This run uses the ASAP7 PDK with modified .lib files. The gates' delay, capacitance and power values were changed, so the results differ from those of the original ASAP7. The other PDK files (.lef, .gds, wire RC) are unchanged.

$ cat config.mk
export PLATFORM = asap7
export DESIGN_NAME = abs_val_arbiter
export DESIGN_NICKNAME = d
export VERILOG_FILES = /design/src/rtl/abs_arb_pkg.sv /design/src/rtl/abs_val_sat.sv /design/src/rtl/abs_val_arbiter.sv
export SDC_FILE = /design/constraint.sdc
export NUM_CORES = 1
export LEC_CHECK = 0
export BUFFER_PORTS_ARGS = -buffer_cell BUFx2_ASAP7_75t_R
export CORE_ASPECT_RATIO = 0.8
export CORE_MARGIN = 1
export CORE_UTILIZATION = 45
export CORNER = TC
export DETAILED_ROUTE_END_ITERATION = 16
export PLACE_DENSITY = 0.8
export SLEW_MARGIN = 5
export SYNTH_ARGS = -nofsm -noshare
export SYNTH_HDL_FRONTEND = slang
export SYNTH_SLANG_ARGS = --single-unit
export TC_NLDM_LIB_FILES = /design/modified/asap7sc7p5t_AO_RVT_TT_nldm_211120.lib /design/modified/asap7sc7p5t_INVBUF_RVT_TT_nldm_220122.lib /design/modified/asap7sc7p5t_OA_RVT_TT_nldm_211120.lib /design/modified/asap7sc7p5t_SIMPLE_RVT_TT_nldm_211120.lib /design/modified/asap7sc7p5t_SEQ_RVT_TT_nldm_220123.lib
$ cat constraint.sdc
# times in ps, capacitances in fF
create_clock -name clock -period 940 [get_ports clock]
set_clock_uncertainty 10 [all_clocks]
set_input_delay 94 -clock clock [delete_from_list [all_inputs] [get_ports clock]]
set_output_delay 94 -clock clock [all_outputs]
set_load 2 [all_outputs]
$ cat src/rtl/abs_arb_pkg.sv
// Shared types and helpers for the round-robin absolute-value arbiter.
package abs_arb_pkg;

    localparam int ABS_OPND_W   = 9;
    localparam int ABS_MAG_W    = 8;
    localparam int ABS_ID_MAX_W = 3;
    localparam logic [ABS_MAG_W-1:0] ABS_SAT_VAL = 8'hFF;

    // Result stage contents; id is sized for the largest supported requester count.
    typedef struct packed {
        logic [ABS_ID_MAX_W-1:0] id;
        logic [ABS_MAG_W-1:0]    absv;
        logic                    neg;
        logic                    sat;
    } abs_res_t;

    function automatic logic [ABS_ID_MAX_W-1:0] rr_next_ptr(
        input logic [ABS_ID_MAX_W-1:0] winner,
        input int                      n_req
    );
        if (int'(winner) >= n_req - 1) begin
            return '0;
        end
        return winner + ABS_ID_MAX_W'(1);
    endfunction

endpackage

$ cat src/rtl/abs_val_sat.sv
// Combinational 9-bit signed to 8-bit magnitude, with sign and clamp flags.
module abs_val_sat
    import abs_arb_pkg::*;
(
    input  logic [ABS_OPND_W-1:0] opnd,
    output logic [ABS_MAG_W-1:0]  absv,
    output logic                  neg,
    output logic                  sat
);

    always_comb begin
        neg = opnd[ABS_OPND_W-1];
        sat = (opnd == {1'b1, {ABS_MAG_W{1'b0}}});
        if (sat) begin
            absv = ABS_SAT_VAL;
        end else if (neg) begin
            absv = ~opnd[ABS_MAG_W-1:0] + ABS_MAG_W'(1);
        end else begin
            absv = opnd[ABS_MAG_W-1:0];
        end
    end

endmodule

$ cat src/rtl/abs_val_arbiter.sv
// Round-robin arbiter sharing one abs-value unit; two-stage grant/result pipe.
// Define ABS_VAL_ARB_STATS_EN to add per-requester saturating grant counters.
module abs_val_arbiter
    import abs_arb_pkg::*;
#(
    parameter int N_REQ = 4,
    parameter int ID_W  = 2
)
(
    input  logic                        clock,
    input  logic                        reset_n,
    input  logic [N_REQ-1:0]            req,
    input  logic [N_REQ*ABS_OPND_W-1:0] operand,
    output logic [N_REQ-1:0]            ack,
    output logic                        res_valid,
    input  logic                        res_ready,
    output logic [ID_W-1:0]             res_id,
    output logic [ABS_MAG_W-1:0]        res_absv,
    output logic                        res_neg,
    output logic                        res_sat,
    output logic                        busy
`ifdef ABS_VAL_ARB_STATS_EN
    ,
    input  logic                        stats_clear,
    output logic [N_REQ*16-1:0]         grant_count
`endif
);

    logic [ID_W-1:0]       ptr;
    logic                  s1_valid;
    logic [ABS_OPND_W-1:0] s1_opnd;
    logic [ID_W-1:0]       s1_id;
    logic                  s2_valid;
    abs_res_t              s2;

    logic                  s2_free;
    logic                  grant_ok;
    logic                  win_found;
    logic [ID_W-1:0]       win_idx;
    logic [ID_W-1:0]       cand;
    logic [ABS_OPND_W-1:0] win_opnd;
    logic [ABS_MAG_W-1:0]  mag;
    logic                  mag_neg;
    logic                  mag_sat;
    logic                  unused_id_hi;

    assign s2_free  = !s2_valid || res_ready;
    assign grant_ok = !s1_valid || s2_free;

    // First requester at or after ptr, wrapping.
    always_comb begin
        win_found = 1'b0;
        win_idx   = '0;
        cand      = '0;
        for (int k = 0; k < N_REQ; k++) begin
            cand = ID_W'((int'(ptr) + k) % N_REQ);
            if (!win_found && req[cand]) begin
                win_found = 1'b1;
                win_idx   = cand;
            end
        end
    end

    always_comb begin
        win_opnd = '0;
        for (int i = 0; i < N_REQ; i++) begin
            if (win_idx == ID_W'(i)) begin
                win_opnd = operand[i*ABS_OPND_W +: ABS_OPND_W];
            end
        end
    end

    abs_val_sat u_abs (
        .opnd (s1_opnd),
        .absv (mag),
        .neg  (mag_neg),
        .sat  (mag_sat)
    );

    always_ff @(posedge clock or negedge reset_n) begin
        if (!reset_n) begin
            ptr      <= '0;
            s1_valid <= 1'b0;
            s1_opnd  <= '0;
            s1_id    <= '0;
            s2_valid <= 1'b0;
            s2       <= '0;
            ack      <= '0;
        end else begin
            if (s2_free) begin
                s2_valid <= s1_valid;
                if (s1_valid) begin
                    s2 <= '{id: ABS_ID_MAX_W'(s1_id), absv: mag, neg: mag_neg, sat: mag_sat};
                end
            end
            ack <= '0;
            if (grant_ok) begin
                s1_valid <= win_found;
                if (win_found) begin
                    s1_opnd <= win_opnd;
                    s1_id   <= win_idx;
                    ptr     <= ID_W'(rr_next_ptr(ABS_ID_MAX_W'(win_idx), N_REQ));
                    ack     <= N_REQ'(1) << win_idx;
                end
            end
        end
    end

    assign res_valid    = s2_valid;
    assign res_id       = s2.id[ID_W-1:0];
    assign res_absv     = s2.absv;
    assign res_neg      = s2.neg;
    assign res_sat      = s2.sat;
    assign busy         = s1_valid;
    assign unused_id_hi = ^s2.id;

`ifdef ABS_VAL_ARB_STATS_EN
    logic [15:0] cnt [N_REQ];

    // Counts at the edge that raises ack; clear wins over a coincident grant.
    always_ff @(posedge clock or negedge reset_n) begin
        if (!reset_n) begin
            for (int i = 0; i < N_REQ; i++) begin
                cnt[i] <= '0;
            end
        end else begin
            for (int i = 0; i < N_REQ; i++) begin
                if (stats_clear) begin
                    cnt[i] <= '0;
                end else if (grant_ok && win_found && win_idx == ID_W'(i) && cnt[i] != 16'hFFFF) begin
                    cnt[i] <= cnt[i] + 16'd1;
                end
            end
        end
    end

    always_comb begin
        grant_count = '0;
        for (int i = 0; i < N_REQ; i++) begin
            grant_count[i*16 +: 16] = cnt[i];
        end
    end
`endif

endmodule

$ cat asap7_excerpts/config.mk
# Some lines of asap7/config.mk
# A value set with ?= is a default, which the design's own settings replace.
export DONT_USE_CELLS          = *x1p*_ASAP7* *xp*_ASAP7*
export DONT_USE_CELLS          += SDF* ICG*
export IO_PLACER_H             ?= M4
export IO_PLACER_V             ?= M5
export MIN_ROUTING_LAYER       ?= M2
export MIN_CLK_ROUTING_LAYER   ?= M4
export MAX_ROUTING_LAYER       ?= M7
$ cat asap7_excerpts/tech.lef
# Some lines of asap7/lef/asap7_tech_1x_201209.lef
LAYER M1
  TYPE ROUTING ;
  DIRECTION VERTICAL ;
  PITCH 0.036 ;
  WIDTH 0.018 ;
END M1
LAYER M2
  TYPE ROUTING ;
  DIRECTION HORIZONTAL ;
  WIDTH 0.018 ;
  PITCH 0.045 0.036 ;
END M2
LAYER M3
  TYPE ROUTING ;
  DIRECTION VERTICAL ;
  PITCH 0.036 ;
  WIDTH 0.018 ;
END M3
LAYER M4
  TYPE ROUTING ;
  DIRECTION HORIZONTAL ;
  PITCH 0.048 ;
  WIDTH 0.024 ;
END M4
LAYER M5
  TYPE ROUTING ;
  DIRECTION VERTICAL ;
  PITCH 0.048 ;
  WIDTH 0.024 ;
END M5
LAYER M6
  TYPE ROUTING ;
  DIRECTION HORIZONTAL ;
  PITCH 0.064 ;
  WIDTH 0.032 ;
END M6
LAYER M7
  TYPE ROUTING ;
  DIRECTION VERTICAL ;
  PITCH 0.064 ;
  WIDTH 0.032 ;
  TYPE ROUTING ;
  DIRECTION VERTICAL ;
END M7
# Some lines of asap7/lef/asap7sc7p5t_28_R_1x_220121a.lef
SITE asap7sc7p5t
  CLASS CORE ;
  SIZE 0.054 BY 0.270 ;
END asap7sc7p5t
$ cat asap7_excerpts/setRC.tcl
# Some lines of asap7/setRC.tcl
# kohm/um and fF/um, for estimates until the routed wires are extracted.
set_layer_rc -layer M2 -resistance 4.62311E-02 -capacitance 1.84542E-01
set_layer_rc -layer M3 -resistance 3.63251E-02 -capacitance 1.53955E-01
set_layer_rc -layer M4 -resistance 2.03083E-02 -capacitance 1.89434E-01
set_layer_rc -layer M5 -resistance 1.93005E-02 -capacitance 1.71593E-01
set_layer_rc -layer M6 -resistance 1.18619E-02 -capacitance 1.76146E-01
set_layer_rc -layer M7 -resistance 1.25311E-02 -capacitance 1.47030E-01
set_wire_rc -signal -resistance 3.23151E-02 -capacitance 1.73323E-01
set_wire_rc -clock -resistance 5.13971E-02 -capacitance 1.44549E-01
$ cat asap7_excerpts/modified/cells.lib
/* modified .lib (not the original values) */
/* An excerpt, not the whole library; the values are the modified ones that the flow read. It holds,
   for a selection of cell families, the type with the most instances after synthesis. It also
   covers part of the worst setup path after layout. Some of that path's arcs have their delay
   table, with only the index points near the path's slews and loads. The other tables are samples,
   cut to their first index points. Units and nominal conditions, the same in each file, are given
   once. Everything else is left out. */
/* /design/modified/asap7sc7p5t_AO_RVT_TT_nldm_211120.lib (modified) */
library (asap7sc7p5t_AO_RVT_TT_nldm_211120) {
  delay_model : table_lookup;
  capacitive_load_unit (1,ff);
  leakage_power_unit : "1pW";
  time_unit : "1ps";
  voltage_unit : "1V";
  nom_voltage : 0.7;
  lu_table_template (delay_template_7x7_x1) {
    variable_1 : input_net_transition;
    variable_2 : total_output_net_capacitance;
  }
  power_lut_template (power_template_7x7_x1) {
    variable_1 : input_transition_time;
    variable_2 : total_output_net_capacitance;
  }
  cell (AO211x2_ASAP7_75t_R) {
    area : 0.23328;
    leakage_power () {
      value : 262.871;
    }
    pin (Y) {
      direction : output;
      function : "(A1 * A2) + (B) + (C)";
      max_capacitance : 92.16;
      timing () {
        related_pin : "A2";
        timing_sense : positive_unate;
        timing_type : combinational;
        cell_rise (delay_template_7x7_x1) {
          index_1 ("160, 320");
          index_2 ("1.44, 2.88");
          values ( \
            "66.4059, 71.6775", \
            "86.5506, 92.2051" \
          );
        }
      }
      internal_power () {
        related_pin : "C";
        when : "(!A1 * !A2 * !B)";
        rise_power (power_template_7x7_x1) {
          index_1 ("5, 10, 20");
          index_2 ("1.44, 2.88");
          values ( \
            "0.127659, 0.134428", \
            "0.121415, 0.127995", \
            "0.113055, 0.117592" \
          );
        }
      }
    }
    pin (A1) {
      direction : input;
      capacitance : 0.669442;
    }
    pin (A2) {
      direction : input;
      capacitance : 0.630769;
    }
    pin (B) {
      direction : input;
      capacitance : 0.606899;
    }
    pin (C) {
      direction : input;
      capacitance : 0.636303;
    }
  }
  cell (AO31x2_ASAP7_75t_R) {
    area : 0.23328;
    pin (Y) {
      direction : output;
      function : "(A1 * A2 * A3) + (B)";
      max_capacitance : 92.16;
      timing () {
        related_pin : "A2";
        timing_sense : positive_unate;
        timing_type : combinational;
        cell_rise (delay_template_7x7_x1) {
          index_1 ("10, 20");
          index_2 ("1.44, 2.88");
          values ( \
            "27.7617, 32.3451", \
            "30.6796, 35.2524" \
          );
        }
      }
    }
    pin (A1) {
      direction : input;
      capacitance : 0.819594;
    }
    pin (A2) {
      direction : input;
      capacitance : 0.762896;
    }
    pin (A3) {
      direction : input;
      capacitance : 0.755281;
    }
    pin (B) {
      direction : input;
      capacitance : 0.674713;
    }
  }
}
/* /design/modified/asap7sc7p5t_INVBUF_RVT_TT_nldm_220122.lib (modified) */
library (asap7sc7p5t_INVBUF_RVT_TT_nldm_211120) {
  lu_table_template (delay_template_7x7_x1) {
    variable_1 : input_net_transition;
    variable_2 : total_output_net_capacitance;
  }
  cell (BUFx2_ASAP7_75t_R) {
    area : 0.0729;
    leakage_power () {
      value : 150.069;
    }
    pin (Y) {
      direction : output;
      function : "A";
      max_capacitance : 92.16;
      timing () {
        related_pin : "A";
        timing_sense : positive_unate;
        timing_type : combinational;
        cell_rise (delay_template_7x7_x1) {
          index_1 ("5, 10");
          index_2 ("1.44, 2.88, 5.76");
          values ( \
            "19.0244, 22.7491, 29.4611", \
            "21.0214, 24.6679, 31.5028" \
          );
        }
      }
    }
    pin (A) {
      direction : input;
      capacitance : 0.411395;
    }
  }
  cell (INVx1_ASAP7_75t_R) {
    area : 0.04374;
    leakage_power () {
      value : 62.4137;
    }
    pin (Y) {
      direction : output;
      function : "!A";
      max_capacitance : 46.08;
      timing () {
        related_pin : "A";
        timing_sense : negative_unate;
        timing_type : combinational;
        cell_rise (delay_template_7x7_x1) {
          index_1 ("40, 80");
          index_2 ("1.44, 2.88");
          values ( \
            "23.3894, 31.9068", \
            "31.7793, 43.777" \
          );
        }
      }
    }
    pin (A) {
      direction : input;
      capacitance : 0.415352;
    }
  }
}
/* /design/modified/asap7sc7p5t_OA_RVT_TT_nldm_211120.lib (modified) */
library (asap7sc7p5t_OA_RVT_TT_nldm_211120) {
  lu_table_template (delay_template_7x7_x1) {
    variable_1 : input_net_transition;
    variable_2 : total_output_net_capacitance;
  }
  power_lut_template (power_template_7x7_x1) {
    variable_1 : input_transition_time;
    variable_2 : total_output_net_capacitance;
  }
  cell (OA211x2_ASAP7_75t_R) {
    area : 0.11664;
    leakage_power () {
      value : 358.088;
    }
    pin (Y) {
      direction : output;
      function : "(A1 * B * C) + (A2 * B * C)";
      max_capacitance : 92.16;
      timing () {
        related_pin : "A1";
        timing_sense : positive_unate;
        timing_type : combinational;
        cell_rise (delay_template_7x7_x1) {
          index_1 ("5, 10, 20");
          index_2 ("1.44, 2.88");
          values ( \
            "32.822, 38.0454", \
            "34.5799, 39.81", \
            "38.4415, 43.6526" \
          );
        }
      }
      internal_power () {
        related_pin : "C";
        when : "(!A1 * A2 * B)";
        rise_power (power_template_7x7_x1) {
          index_1 ("5, 10");
          index_2 ("1.44, 2.88, 5.76");
          values ( \
            "0.213468, 0.220479, 0.229438", \
            "0.211232, 0.218402, 0.227976" \
          );
        }
      }
    }
    pin (A1) {
      direction : input;
      capacitance : 0.380712;
    }
    pin (A2) {
      direction : input;
      capacitance : 0.403188;
    }
    pin (B) {
      direction : input;
      capacitance : 0.307173;
    }
    pin (C) {
      direction : input;
      capacitance : 0.315474;
    }
  }
}
/* /design/modified/asap7sc7p5t_SIMPLE_RVT_TT_nldm_211120.lib (modified) */
library (asap7sc7p5t_SIMPLE_RVT_TT_nldm_211120) {
  lu_table_template (delay_template_7x7_x1) {
    variable_1 : input_net_transition;
    variable_2 : total_output_net_capacitance;
  }
  cell (AND3x1_ASAP7_75t_R) {
    area : 0.08748;
    leakage_power () {
      value : 194.467;
    }
    pin (Y) {
      direction : output;
      function : "(A * B * C)";
      max_capacitance : 46.08;
    }
    pin (A) {
      direction : input;
      capacitance : 0.465906;
    }
    pin (B) {
      direction : input;
      capacitance : 0.436882;
    }
    pin (C) {
      direction : input;
      capacitance : 0.436309;
    }
  }
  cell (AND4x1_ASAP7_75t_R) {
    area : 0.10206;
    pin (Y) {
      direction : output;
      function : "(A * B * C * D)";
      max_capacitance : 46.08;
      timing () {
        related_pin : "A";
        timing_sense : positive_unate;
        timing_type : combinational;
        cell_rise (delay_template_7x7_x1) {
          index_1 ("20, 40");
          index_2 ("1.44, 2.88");
          values ( \
            "45.2796, 54.4904", \
            "52.1948, 61.4126" \
          );
        }
      }
    }
    pin (A) {
      direction : input;
      capacitance : 0.46975;
    }
    pin (B) {
      direction : input;
      capacitance : 0.436492;
    }
    pin (C) {
      direction : input;
      capacitance : 0.43395;
    }
    pin (D) {
      direction : input;
      capacitance : 0.448545;
    }
  }
  cell (NAND2x1_ASAP7_75t_R) {
    area : 0.08748;
    leakage_power () {
      value : 118.606;
    }
    pin (Y) {
      direction : output;
      function : "(!A) + (!B)";
      max_capacitance : 46.08;
      timing () {
        related_pin : "A";
        timing_sense : negative_unate;
        timing_type : combinational;
        cell_rise (delay_template_7x7_x1) {
          index_1 ("5, 10, 20");
          index_2 ("0.72, 1.44, 2.88");
          values ( \
            "14.4242, 18.5444, 26.5807", \
            "16.8086, 21.0641, 29.0735", \
            "21.8935, 26.0688, 34.1775" \
          );
        }
      }
    }
    pin (A) {
      direction : input;
      capacitance : 0.732735;
    }
    pin (B) {
      direction : input;
      capacitance : 0.732845;
    }
  }
  cell (NOR2x1_ASAP7_75t_R) {
    area : 0.08748;
    leakage_power () {
      value : 124.735;
    }
    pin (Y) {
      direction : output;
      function : "(!A * !B)";
      max_capacitance : 46.08;
      timing () {
        related_pin : "A";
        timing_sense : negative_unate;
        timing_type : combinational;
        cell_rise (delay_template_7x7_x1) {
          index_1 ("5, 10");
          index_2 ("0.72, 1.44");
          values ( \
            "16.808, 21.8891", \
            "19.5311, 24.6522" \
          );
        }
      }
    }
    pin (A) {
      direction : input;
      capacitance : 0.791074;
    }
    pin (B) {
      direction : input;
      capacitance : 0.803572;
    }
  }
  cell (OR2x2_ASAP7_75t_R) {
    area : 0.08748;
    leakage_power () {
      value : 307.881;
    }
    pin (Y) {
      direction : output;
      function : "(A) + (B)";
      max_capacitance : 92.16;
    }
    pin (A) {
      direction : input;
      capacitance : 0.491515;
    }
    pin (B) {
      direction : input;
      capacitance : 0.505141;
    }
  }
  cell (OR3x1_ASAP7_75t_R) {
    area : 0.08748;
    pin (Y) {
      direction : output;
      function : "(A) + (B) + (C)";
      max_capacitance : 46.08;
      timing () {
        related_pin : "A";
        timing_sense : positive_unate;
        timing_type : combinational;
        cell_rise (delay_template_7x7_x1) {
          index_1 ("20, 40");
          index_2 ("11.52, 23.04");
          values ( \
            "104.201, 181.771", \
            "110.975, 188.606" \
          );
        }
      }
    }
    pin (A) {
      direction : input;
      capacitance : 0.573764;
    }
    pin (B) {
      direction : input;
      capacitance : 0.53647;
    }
    pin (C) {
      direction : input;
      capacitance : 0.536748;
    }
  }
  cell (TIEHIx1_ASAP7_75t_R) {
    area : 0.04374;
    leakage_power () {
      value : 1.00836;
    }
    pin (H) {
      direction : output;
      function : "1";
    }
  }
  cell (XNOR2x2_ASAP7_75t_R) {
    area : 0.16038;
    leakage_power () {
      value : 432.863;
    }
    pin (Y) {
      direction : output;
      function : "(A * B) + (!A * !B)";
      max_capacitance : 92.16;
      timing () {
        related_pin : "A";
        timing_sense : positive_unate;
        timing_type : combinational;
        when : "B";
        cell_rise (delay_template_7x7_x1) {
          index_1 ("5, 10, 20");
          index_2 ("1.44, 2.88, 5.76");
          values ( \
            "26.8129, 31.338, 39.109", \
            "28.2266, 32.7511, 40.5236", \
            "30.9793, 35.4888, 43.2324" \
          );
        }
      }
    }
    pin (A) {
      direction : input;
      capacitance : 0.904569;
    }
    pin (B) {
      direction : input;
      capacitance : 0.874524;
    }
  }
}
/* /design/modified/asap7sc7p5t_SEQ_RVT_TT_nldm_220123.lib (modified) */
library (asap7sc7p5t_SEQ_RVT_TT_nldm_220123) {
  lu_table_template (delay_template_7x7) {
    variable_1 : input_net_transition;
    variable_2 : total_output_net_capacitance;
  }
  power_lut_template (passive_power_template_7x1) {
    variable_1 : input_transition_time;
  }
  cell (DFFASRHQNx1_ASAP7_75t_R) {
    area : 0.37908;
    leakage_power () {
      value : 504.971;
    }
    pin (QN) {
      direction : output;
      function : "IQN";
      max_capacitance : 46.08;
      timing () {
        related_pin : "CLK";
        timing_sense : non_unate;
        timing_type : rising_edge;
        cell_fall (delay_template_7x7) {
          index_1 ("20, 40");
          index_2 ("2.88, 5.76");
          values ( \
            "70.137, 83.1656", \
            "75.6347, 88.6671" \
          );
        }
      }
    }
    pin (CLK) {
      direction : input;
      capacitance : 0.453641;
      internal_power () {
        when : "(!D * !RESETN * !SETN * !QN)";
        rise_power (passive_power_template_7x1) {
          index_1 ("5, 10, 20");
          values ( \
            "0.250993, 0.248262, 0.243674" \
          );
        }
      }
    }
    pin (D) {
      direction : input;
      capacitance : 0.550445;
    }
    pin (RESETN) {
      direction : input;
      capacitance : 0.724994;
    }
    pin (SETN) {
      direction : input;
      capacitance : 1.05786;
    }
    ff (IQN,IQNN) {
      clear : "!SETN";
      clocked_on : "CLK";
      next_state : "!D";
      preset : "!RESETN";
    }
  }
}
# results with the modified .lib
# == Word-level counts from Yosys, hierarchy flattened ==
# Cells that the tools add are included.
# classes
add_sub_neg,5
multipliers,0
div,0
order_cmp,5
eq_ne,4
n_shift,1
muxes,29
bitwise_logic,1
reduce_logical,13
# op_table
cell,count
9-bit 2-to-1 mux,4
8-bit 2-to-1 mux,2
"2-bit by 3-bit < comparator with 1-bit output, second input constant",4
2-bit 2-to-1 mux,6
1-bit 2-to-1 mux,11
"9-bit equality test, second input constant",1
"8-bit by 1-bit adder with 8-bit output, second input constant",1
1-bit binary-select mux with 2-bit select,4
4-bit 2-to-1 mux,2
8-bit inverter,1
1-bit zero test,5
"2-bit by 1-bit adder with 2-bit output, second input constant",2
"2-bit adder, second input constant",2
"2-bit equality test, second input constant",2
2-bit AND reduction,2
"1-bit by 2-bit left shift with 4-bit output, first input constant",1
1-bit logical AND,3
"2-bit by 1-bit equality test with 1-bit output, second input constant",1
"2-bit >= comparator, second input constant",1
2-bit zero test,1
1-bit logical OR,2
# word_totals
ff_bits,31
latch_bits,0
ram_bits,0
mem_bits_ro,0
inputBits,43
output_inout_bits,18
elab_cells,68
mem_count,0

# == Depth between registers and ports, before layout ==
# logic_depth
word_depth,17
mapped_depth,7
mapped_depth_nobuf,5

# == Cells and area by module ==
# Synthesis repeated with hierarchy kept, for this count alone.
# unflattened
cells_unflattened,242
hier_area_um2,30.122
# by_module_without_submodules
module,instances,cells_per_inst,area_each_um2,seq_area_each_um2
abs_val_arbiter,1,205,26.186,11.751
abs_val_sat,1,37,3.937,0.000

# == Worst setup path before layout ==
# Ideal clock, no wire load.
# synth_path
path_type,input to register
from,in req[0]
to,reg s1_opnd[2]
setup_ps,8.5
arrival_time_ps,316.9
required_time_ps,921.5
setup_slack_ps,604.5
stages,7
path_buffers,2
cell_sequence,AND3x1 -> AO221x1 -> OR3x1 -> BUFx6f -> BUFx12f -> AO21x1 -> AO211x2
# synth_between
elab_chain_len,17
word_cells_on_any_way,31
classes_between,3 x eq/ne; 20 x mux; 8 x reduce/logical
# synth_lines
element,line_no,source
"start, declared",abs_val_arbiter.sv:12,"input logic [N_REQ-1:0] req,"
1-bit binary-select mux with 2-bit select,abs_val_arbiter.sv:57,if (!win_found && req[cand]) begin
1-bit 2-to-1 mux (implied by the code),abs_val_arbiter.sv:57,
1-bit 2-to-1 mux,abs_val_arbiter.sv:57,
1-bit zero test,abs_val_arbiter.sv:57,
1-bit logical AND,abs_val_arbiter.sv:57,
1-bit 2-to-1 mux,abs_val_arbiter.sv:57,
1-bit zero test,abs_val_arbiter.sv:57,
1-bit logical AND,abs_val_arbiter.sv:57,
1-bit 2-to-1 mux,abs_val_arbiter.sv:57,
1-bit zero test,abs_val_arbiter.sv:57,
1-bit logical AND,abs_val_arbiter.sv:57,
2-bit 2-to-1 mux,abs_val_arbiter.sv:57,
2-bit zero test,abs_val_arbiter.sv:67,if (win_idx == ID_W'(i)) begin
9-bit 2-to-1 mux (4 in series),abs_val_arbiter.sv:67,
"end signal, assigned",abs_val_arbiter.sv:100,s1_opnd <= win_opnd;
"end, declared",abs_val_arbiter.sv:31,logic [ABS_OPND_W-1:0] s1_opnd;
# Several ways; a longest one is shown, not always the timed one. The select of a mux whose other input is x is not followed.
# A chain may end at the register's enable or synchronous reset.

# == Worst setup path in the final report ==
# layout_path
from,reg ptr[1]
to,reg s1_opnd[4]
# layout_between
elab_chain_len,17
word_cells_on_any_way,34
classes_between,3 x add/sub; 3 x eq/ne; 20 x mux; 8 x reduce/logical
# layout_lines
element,line_no,source
"start, declared",abs_val_arbiter.sv:29,logic [ID_W-1:0] ptr;
"start signal, assigned",abs_val_arbiter.sv:102,"ptr <= ID_W'(rr_next_ptr(ABS_ID_MAX_W'(win_idx), N_REQ));"
"parallel branches: the longest is 17 deep, another holds 2-bit by 1-bit adder with 2-bit output",-,
# Several ways; the timed one is not identified. The select of a mux whose other input is x is not followed.

# == Cells and area after synthesis, for the excerpt's cell types ==
# synth_cells_by_type
cell_type,count,total_area_um2
DFFASRHQNx1,31,11.751
INVx1,27,1.181
OA211x2,23,2.683
AO211x2,16,3.732
BUFx2,15,1.094
NOR2x1,14,1.225
AND3x1,8,0.700
AO31x2,7,1.633
XNOR2x2,6,0.962
OR2x2,6,0.525
NAND2x1,4,0.350
AND4x1,3,0.306
OR3x1,3,0.262
TIEHIx1,1,0.044
other types (15),39,4.870
all cells,203,31.318

# == Worst setup path after layout, arc by arc ==
# Loads are pin plus wire capacitance. Wire resistance can move a delay away from a plain table lookup.
# layout_launch
path_type,register to register
launch_clk_at_ps,53.9
# layout_path_arcs
cell_type,pins,edge_in_out,input_wire_delay_ps,in_slew_ps,fanout,load_fF,cell_delay_ps
DFFASRHQNx1,CLK to QN,rise to fall,0.0,31.4,6,3.59,76.2
INVx1,A to Y,fall to rise,0.5,42.9,3,2.15,28.3
AND4x1,A to Y,rise to rise,0.2,33.6,3,2.15,54.5
OR3x1,A to Y,rise to rise,0.1,36.2,18,12.23,113.1
AO211x2,A2 to Y,rise to rise,2.2,197.7,1,1.06,69.7
AO31x2,A2 to Y,rise to rise,0.1,18.1,1,0.82,28.1
# layout_path_end
arrival_time_ps,426.9
required_time_ps,966.2
setup_slack_ps,539.3

# results with the modified .lib
==> metrics.txt <==
# rows=27; Cell Area, Synth=31.32 sq um; DP HPWL=443.8 um; Yosys reg bits=31; core area=67.71 sq um; most frequent cells in the layout=BUFx2 (65), DFFASRHQNx1 (31), TIEHIx1 (31), INVx1 (27), OA211x2 (23); endpoints failing setup=0; Post-Syn Instances=203; Ports=61; worst hold path class=reg -> reg; crit end category=flop; maximum VDD drop=1.082 mV; crit share post-route=42.62%; Slew headroom=38.20%; # Post-CTS Setup Buffers=0; Die X=11.33 um; Clock Latency Late Sink=54 ps; status=finished clean; Avg WL per Cell=1.618 um; Distinct cells, synth=29; clock tree buffer depth=2; PD cells=4660 mW/mm^2; WS Path Type=reg -> reg; Fmax=2.496 GHz; Post-synth top flop=DFFASRHQNx1; M2 wire length=216 um; total power=175.6 uW; total CTS buffers=5; port bufs=60; Syn. warnings=1; M4 routed WL=84 um; Setup TNS Final=0 ps; syn_area_per_cell=0.1543 sq um; r2r endpoint=s1_opnd[4]; drt total wl=547 um; CTS tree=done; total grt overflow=0; crit-path max FO=18; LEAKAGE=36.75 nW; post-route DRC violation count=0; Vias=2121; final hold vios=0; die span in y=9.462 um; Final #Nets=326; reg-to-reg critical path startpoint=ptr[1]; global-route wire length before repair=915 um; measured slew at the worst slew-check pin=197.8 ps; Slew Limit Fails=0; CTS H-tree depth=2; clock sink count=31; Worst Path Required=966 ps; Setup crit end=s1_opnd[4]; ys async rst share=100.0%; most common cell after layout, fill and taps aside=BUFx2; R2R depth=5; unrepaired setup endpoints after global routing=no; Root Buffer=BUFx2; RePlAce Congestion=0.5162; ant diodes=0; Crit. Startpoint=ptr[1]; number of global-route vias before repair=2035; post-route minimum period=400.7 ps; Die ar.=107.2 sq um; Via-to-Cell Ratio=6.275; area growth from synthesis to layout=20.34%; GRT Overall Usage=6.586%; drt pass-1 iters=4; signal arrival time at the worst endpoint=427 ps; # hold bufs at CTS=0; Resized cells post-CTS=0; Clk pin slew, worst setup/hold paths=31 ps; sequential fraction of the synthesis area=37.52%; R2R setup slack=539 ps; initial DRC count=44; pin count of the biggest net entering global routing=32; Routed Antenna Nets=0; total of max-cap violations=0; CP startpoint kind=flop; M3 Routed Length=229 um; Initial Util=46.25%; share of cells above drive strength 1=48.24%
==> worst max-delay path, cell delays in order, from the launching register on <==
cell and delay (ps):
DFFASRHQNx1 76, INVx1 28, AND4x1 54, OR3x1 113, AO211x2 70, AO31x2 28
==> metal layers <==
metal | track usage (%) | part of all wire (%) | up-vias
M1 | - | - | 852
M2 | 15.35 | 39 | 1109
M3 | 11.01 | 42 | 138
M4 | 4.187 | 15 | 22
M5 | 2.157 | 3.1 | 0
M6 | 0 | 0 | 0
M7 | 0 | 0 | -
==> kinds of logic (layout without fill, tap and decap cells) <==
family / after synthesis / count (layout) / synth area share [%]
XOR/XNOR: 6 / 6 / 3.073
buffers and inverters: 44 / 95 / 8.566
flip-flops: 31 / 31 / 37.52
AND/OR/NAND/NOR: 42 / 42 / 12.10
AO/OA/AOI/OAI: 79 / 79 / 38.59
other: 1 / 31 / 0.1397
==> Yosys cell counts, drive strengths merged (6+ instances only) <==
master	number	share of area, %
AOI22	6	2.8
BUF	17	4.8
OA211	23	8.6
NOR2	15	4.4
OR2	6	1.7
AO211	16	12
AO31	7	5.2
AND3	8	2.2
INV	27	3.8
XNOR2	6	3.1
AO21	11	3.1
DFFASRHQN	31	38
==> sequential cells by signal (all words and copies together), names as in the netlist <==
| name | flops |
|---|---|
| s1_opnd | 9 |
| ack | 4 |
| res_valid | 1 |
| ptr | 2 |
| s1_id | 2 |
| res_absv | 8 |
| res_neg | 1 |
| res_id | 2 |
| busy | 1 |
| res_sat | 1 |
==> power by group <==
group / leakage, nW / switching (mW) / total (mW) / internal [mW]
combinational: 26.5 / 0.0401 / 0.0916 / 0.0514
sequential: 9.59 / 0.0126 / 0.0664 / 0.0538
clock: 0.694 / 0.0118 / 0.0177 / 0.00583
total: 36.7 / 0.0646 / 0.176 / 0.111
==> metrics by stage <==
| step | setup WS (ps) | area [sq um] | hold slack, ps | utilization (%) | cells |
|---|---|---|---|---|---|
| 6_report | 539.3 | 37.69 | 43.93 | 55.66 | 338 |
| 5_1_grt | 523.7 | 37.69 | 47.16 | 55.66 | 338 |
| 4_1_cts | 540.4 | 37.69 | 44.06 | 55.66 | 338 |
| 3_5_place_dp | 502.2 | 37.08 | 45.35 | 54.76 | 330 |
| 3_3_place_gp | 513.7 | 37.08 | 45.51 | 54.76 | 330 |
| 2_1_floorplan | 604.5 | 32.63 | 43.37 | - | 233 |
==> worst min path at each step <==
| stage | start | to | slack (ps) | cells after the start |
|---|---|---|---|---|
| 2_1_floorplan | res_absv[6] | res_absv[6] | 43 | 1 |
| 3_3_place_gp | res_absv[0] | res_absv[0] | 46 | 1 |
| 3_5_place_dp | res_absv[0] | res_absv[0] | 45 | 1 |
| 4_1_cts | res_absv[0] | res_absv[0] | 44 | 1 |
| 5_1_grt | res_absv[0] | res_absv[0] | 47 | 1 |
| 6_report | res_absv[0] | res_absv[0] | 44 | 1 |
==> cell type report <==
class                   instances  area, sq um
repair buffers                 60        4.374
clock inverters                 1      0.07290
flip-flops and latches         31        11.75
clock buffers                   7       0.5395
inverters                      27        1.181
fillers                       364        30.02
tie cells                      31        1.356
well taps                      54        1.575
multi-input cells             127        16.84
(Power assumes the default switching activity.)
